<file path="config.mk">
export PLATFORM = asap7
export DESIGN_NAME = clkdiv_ctrl
export DESIGN_NICKNAME = d
export VERILOG_FILES = /design/src/rtl/clkdiv_pkg.sv /design/src/rtl/clkdiv_core.sv /design/src/rtl/clkdiv_ctrl.sv
export SDC_FILE = /design/constraint.sdc
export NUM_CORES = 1
export LEC_CHECK = 0
export BUFFER_PORTS_ARGS = -buffer_cell BUFx2_ASAP7_75t_R
export CORE_UTILIZATION = 50
export CORNER = BC
export DETAILED_ROUTE_END_ITERATION = 8
export GPL_ROUTABILITY_DRIVEN = 0
export PLACE_DENSITY = 0.75
export SYNTH_ARGS = -nofsm -noshare
export SYNTH_HDL_FRONTEND = slang
export SYNTH_HIERARCHICAL = 1
export SYNTH_MINIMUM_KEEP_SIZE = 0
export SYNTH_SLANG_ARGS = --single-unit
export TNS_END_PERCENT = 30
</file>
<file path="constraint.sdc">
# times in ps, capacitances in fF
create_clock -name clk -period 280 [get_ports clk]
set_input_delay 14 -clock clk [delete_from_list [all_inputs] [get_ports clk]]
set_output_delay 14 -clock clk [all_outputs]
set_load 10 [all_outputs]
</file>
<file path="src/rtl/clkdiv_pkg.sv">
// Shared state encoding, default widths and the falling-boundary helper for clkdiv_ctrl.
package clkdiv_pkg;

  localparam int CNT_W_DEF = 26;

  typedef logic [1:0] state_t;

  localparam state_t HALT      = 2'd0;
  localparam state_t RUN       = 2'd1;
  localparam state_t PEND      = 2'd2;
  localparam state_t STOP_WAIT = 2'd3;

  // Terminal count while the output is high: divided_clk is about to fall.
  function automatic logic falling_boundary(input logic tc, input logic dclk);
    return tc & dclk;
  endfunction

endpackage

</file>
<file path="src/rtl/clkdiv_core.sv">
// Divider datapath: up-counter, terminal-count compare, output toggle and tick pulse.
module clkdiv_core
  import clkdiv_pkg::*;
#(
  parameter int CNT_W = CNT_W_DEF
) (
  input  logic             clk,
  input  logic             rst,
  input  logic             load_zero,
  input  logic             hold,
  input  logic [CNT_W-1:0] div,
  output logic             divided_clk,
  output logic             tick,
  output logic             terminal
);

  logic [CNT_W-1:0] cnt_r;

  assign terminal = (cnt_r == div);

  // Counter advance, toggle on terminal count, park at zero/low while held.
  always_ff @(posedge clk) begin
    if (rst || hold) begin
      cnt_r       <= {CNT_W{1'b0}};
      divided_clk <= 1'b0;
      tick        <= 1'b0;
    end else if (terminal) begin
      cnt_r       <= {CNT_W{1'b0}};
      divided_clk <= ~divided_clk;
      tick        <= 1'b1;
    end else if (load_zero) begin
      cnt_r       <= {CNT_W{1'b0}};
      tick        <= 1'b0;
    end else begin
      cnt_r       <= cnt_r + {{(CNT_W-1){1'b0}}, 1'b1};
      tick        <= 1'b0;
    end
  end

endmodule

</file>
<file path="src/rtl/clkdiv_ctrl.sv">
// Runtime-reconfigurable clock divider controller; new divisors and stops take effect only
// at falling boundaries. Optional minimum-divisor check: define CLKDIV_MIN_CHECK_EN.
module clkdiv_ctrl
  import clkdiv_pkg::*;
#(
  parameter int               CNT_W       = CNT_W_DEF,
  parameter logic [CNT_W-1:0] DEFAULT_DIV = {CNT_W{1'b0}}
`ifdef CLKDIV_MIN_CHECK_EN
  ,
  parameter logic [CNT_W-1:0] MIN_DIV     = {CNT_W{1'b0}}
`endif
) (
  input  logic             clk,
  input  logic             rst,
  input  logic             run_en,
  input  logic             cfg_valid,
  input  logic [CNT_W-1:0] cfg_div,
  output logic             cfg_ready,
  output logic             divided_clk,
  output logic             tick,
  output logic [CNT_W-1:0] active_div,
  output logic             busy
`ifdef CLKDIV_MIN_CHECK_EN
  ,
  output logic             cfg_err
`endif
);

  state_t           state_r;
  state_t           state_nx_s;
  logic [CNT_W-1:0] pend_div_r;
  logic             term_s;
  logic             fb_s;
  logic             accept_s;
  logic             bad_s;
  logic             hold_s;
  logic             load_zero_s;
  logic             take_s;
  logic             latch_s;
  logic             apply_s;

  assign fb_s     = falling_boundary(term_s, divided_clk);
  assign accept_s = cfg_valid && cfg_ready;

`ifdef CLKDIV_MIN_CHECK_EN
  logic cfg_err_r;
  assign bad_s   = (cfg_div < MIN_DIV);
  assign cfg_err = cfg_err_r;

  // A rejected handshake still consumes ready; flag it for one cycle.
  always_ff @(posedge clk) begin
    if (rst) begin
      cfg_err_r <= 1'b0;
    end else begin
      cfg_err_r <= accept_s && bad_s;
    end
  end
`else
  assign bad_s = 1'b0;
`endif

  // Next state and datapath strobes.
  always_comb begin
    state_nx_s  = state_r;
    hold_s      = 1'b0;
    load_zero_s = 1'b0;
    take_s      = 1'b0;
    latch_s     = 1'b0;
    apply_s     = 1'b0;
    case (state_r)
      HALT: begin
        hold_s = 1'b1;
        if (accept_s) begin
          take_s     = !bad_s;
          state_nx_s = HALT;
        end else if (run_en) begin
          state_nx_s = RUN;
        end else begin
          state_nx_s = HALT;
        end
      end
      RUN: begin
        if (accept_s) begin
          latch_s    = !bad_s;
          state_nx_s = bad_s ? RUN : PEND;
        end else if (!run_en) begin
          state_nx_s = STOP_WAIT;
        end else begin
          state_nx_s = RUN;
        end
      end
      PEND: begin
        if (fb_s) begin
          apply_s     = 1'b1;
          load_zero_s = 1'b1;
          state_nx_s  = run_en ? RUN : HALT;
        end else begin
          state_nx_s  = PEND;
        end
      end
      STOP_WAIT: begin
        // A returning run_en keeps the divider going, even on the boundary cycle itself.
        if (run_en) begin
          state_nx_s = RUN;
        end else if (fb_s) begin
          state_nx_s = HALT;
        end else begin
          state_nx_s = STOP_WAIT;
        end
      end
      default: begin
        hold_s     = 1'b1;
        state_nx_s = HALT;
      end
    endcase
  end

  // State, status flags and configuration registers.
  always_ff @(posedge clk) begin
    if (rst) begin
      state_r    <= HALT;
      cfg_ready  <= 1'b1;
      busy       <= 1'b0;
      active_div <= DEFAULT_DIV;
      pend_div_r <= {CNT_W{1'b0}};
    end else begin
      state_r    <= state_nx_s;
      cfg_ready  <= (state_nx_s == HALT) || (state_nx_s == RUN);
      busy       <= (state_nx_s == PEND) || (state_nx_s == STOP_WAIT);
      if (take_s) begin
        active_div <= cfg_div;
      end else if (apply_s) begin
        active_div <= pend_div_r;
      end else begin
        active_div <= active_div;
      end
      if (latch_s) begin
        pend_div_r <= cfg_div;
      end else begin
        pend_div_r <= pend_div_r;
      end
    end
  end

  clkdiv_core #(
    .CNT_W (CNT_W)
  ) u_core (
    .clk         (clk),
    .rst         (rst),
    .load_zero   (load_zero_s),
    .hold        (hold_s),
    .div         (active_div),
    .divided_clk (divided_clk),
    .tick        (tick),
    .terminal    (term_s)
  );

endmodule

</file>
==> out/metrics.csv <==
metric,value,unit
Final setup viols,0,
number of global-route vias before repair,4099,
"Data required, critical path",327,ps
Slew headroom,56.9,%
IO Count,60,
XOR/XNOR share of the synthesized area,8.82,%
number of fill cells,560,
CTS buffer count,9,
Synth-to-Final Area Change,24.3,%
Final Critical Period,275,ps
Simple-Gate Fraction of Synth Area,24.9,%
CP max FO,15,
share of the cycle needed by the critical path after routing,98.3,%
CTS tree,done,
CP Launch Type,flop,
die width,12.8,um
die area,163,um2
status,"complete, no violations",
grt total ovfl,0,
"Core Util, Final",63.9,%
nets@finish,596,
syn_nets,455,
first-pass GRT wire length,1.87,mm
YS warnings,33,
maximum VDD drop,6180,uV
Skew-Pair Late Insertion Delay,49,ps
RSZ-0062 raised after global routing,true,
port bufs,59,
post-synthesis cell area,58.2,um2
antenna diode count,0,
Hold Path Class,input port to flop,
Critical Path AT,322,ps
drt pass-1 iters,3,
largest net degree at the start of global routing,53,
vias after detailed routing,4283,
dpl cells,572,
Mapped Cells,425,
clock skew,3.18,ps
Tot Pwr,1.05,mW
post-synthesis sequential area ratio,41.6,%
Syn Area/Cell,0.137,um2
1st-iter DRT viols,120,
Die Span Y,12.8,um
Max Clk Rate,3.63,GHz
Clock transition at path regs,20,ps
main combinational cell family by area after synthesis,simple AND/OR/NAND/NOR gates,
setup_tns,0,ps
CTS root buffer,BUFx4,
clk buf depth,2,
H-tree depth,3,
Via density,6.60,
row count,39,
layer with the highest usage,M2,
adder-cell area share of the yosys netlist,0,%
WL final,1.17,mm
DRC Markers,0,
Crit. End Element,flop,
M3 GRT Util,17.5,%
GR Util M2,19.7,%
DP Wirelength,836,um
design area,72.3,um2
"Slew Viols, Final",0,
Pwr Density,14500,mW/mm2
DR WL/cell,1.80,um
antenna-violating nets left,0,
CP Class,flop to flop,
# clock sinks,83,
Seq cells post-synth,83,
Compound-Gate Fraction of Synth Area,16.9,%
Pleak,47.7,nW
MaxCap Viol Count,0,
overall routing resource usage,8.89,%
post-route insts no fill,649,
core area,113,um2
M4 usage,2.38,%
synth unique cells,31,
share of cells above drive strength 1,51.3,%
Worst-Margin Slew,138,ps
effective utilization at floorplan,51.4,%
Final Hold Fails,0,
area of placed instances,65.9,um2
synthesized netlist by cell type, drive strengths merged:
master / number / area share, %
AND2: 23 / 3.6
AND3: 24 / 3.6
AND4: 10 / 1.8
AND5: 3 / 0.60
AO21: 3 / 0.45
AO221: 14 / 3.5
AO32: 13 / 2.6
AOI21: 15 / 3.0
BUF: 23 / 4.0
DFFHQN: 83 / 42
INV: 47 / 3.7
NAND2: 65 / 9.8
NAND3: 1 / 0.28
NOR2: 3 / 0.65
OA21: 2 / 0.35
OA211: 28 / 5.6
OAI21: 7 / 1.4
OR2: 5 / 0.75
OR3: 15 / 2.3
OR4: 7 / 1.3
OR5: 2 / 0.40
XOR2: 32 / 8.8
where the power goes:
group          internal, mW  total, mW  switching (mW)
registers             0.480      0.503          0.0230
logic                 0.117      0.258           0.141
clock network         0.121      0.288           0.167
total                 0.718       1.05           0.331
cells in the final DEF, fill, tap and decap left out, types with 2 or more instances in the layout:
master / n
NOR2x2: 3
AND5x1: 3
NAND2x1: 65
AO21x1: 3
AND3x1: 23
AO32x1: 13
BUFx2: 119
INVx3: 15
AND2x2: 22
OR5x1: 2
INVx2: 16
OR4x1: 6
OA211x2: 28
OR3x1: 14
INVx5: 2
OA21x2: 2
OAI21x1: 7
BUFx3: 31
DFFHQNx1: 83
AO221x1: 14
AOI21x1: 15
OR2x2: 5
AND4x1: 10
XOR2x2: 32
INVx1: 18
BUFx4: 9
critical path, cell delays in order, from the launching register on:
cell and delay (ps):
DFFHQNx1 47, INVx3 9, XOR2x2 24, AND4x1 24, AND5x1 30, AND2x2 19, NAND2x1 9, OR3x2 31
INVx6 10, OR3x1 14, AOI21x1 13, BUFx6f 21, AND2x2 17
path summary, 6_finish.rpt:
kind	start	endpoint	slack (ps)	depth (start not counted)
max	active_div[17]$_SDFFE_PP0P_	u_core/cnt_r[7]$_SDFF_PP0_	5	12
max reg2reg	active_div[17]$_SDFFE_PP0P_	u_core/cnt_r[7]$_SDFF_PP0_	5	12
min	cfg_div[25]	active_div[25]$_SDFFE_PP0P_	3	4
min reg2reg	active_div[4]$_SDFFE_PP0P_	active_div[4]$_SDFFE_PP0P_	38	1
per-layer routing:
metal	share of wire [%]	vias to the layer above	routed length (um)
M7	0	-	0
M6	0	0	0
M5	4.8	0	56
M4	6.3	62	73
M3	49	224	575
M2	40	2253	463
M1	-	1744	-
layout make-up:
| cell class | instances | area (um2) | area share, % |
|---|---|---|---|
| Multi-Input combinational cell | 273 | 29.6 | 41.0 |
| Sequential cell | 83 | 24.2 | 33.5 |
| Timing Repair Buffer | 152 | 11.8 | 16.3 |
| Inverter | 47 | 2.71 | 3.75 |
| Tap cell | 78 | 2.27 | 3.15 |
| Clock buffer | 11 | 1.27 | 1.75 |
| Clock inverter | 5 | 0.423 | 0.585 |
cells by family (layout without fill, tap and decap cells):
kind of cell,after synthesis,in the layout
and+or+nand+nor,158,159
DFF,83,83
AOI/OAI and AO/OA,82,82
buffers and inverters,70,215
xor gates and xnor gates,32,32
sequential cells by signal, indices dropped and copies added, names as in the netlist:
register / cells
active_div: 26
pend_div_r: 26
u_core/cnt_r: 26
busy: 1
cfg_ready: 1
state_r: 1
u_core/divided_clk: 1
u_core/tick: 1
stage by stage:
stage | hold WS (ps) | setup WS (ps)
6_report | 2.50 | 4.88
5_1_grt | 0.437 | -1.69
4_1_cts | 0.111 | 1.17
3_5_place_dp | 37.6 | -6.20
3_3_place_gp | 37.4 | -3.88
2_1_floorplan | 21.4 | -29.3
what timing repair did:
action                     4_1_cts  5_1_grt
resized for setup                2        4
setup endpoints to repair       16       28
gates cloned                     1        0
hold endpoints to repair        54        5
pin swaps                        0       10
setup buffers                    0        0
hold buffers                    55        5
(Power assumes the default switching activity.)
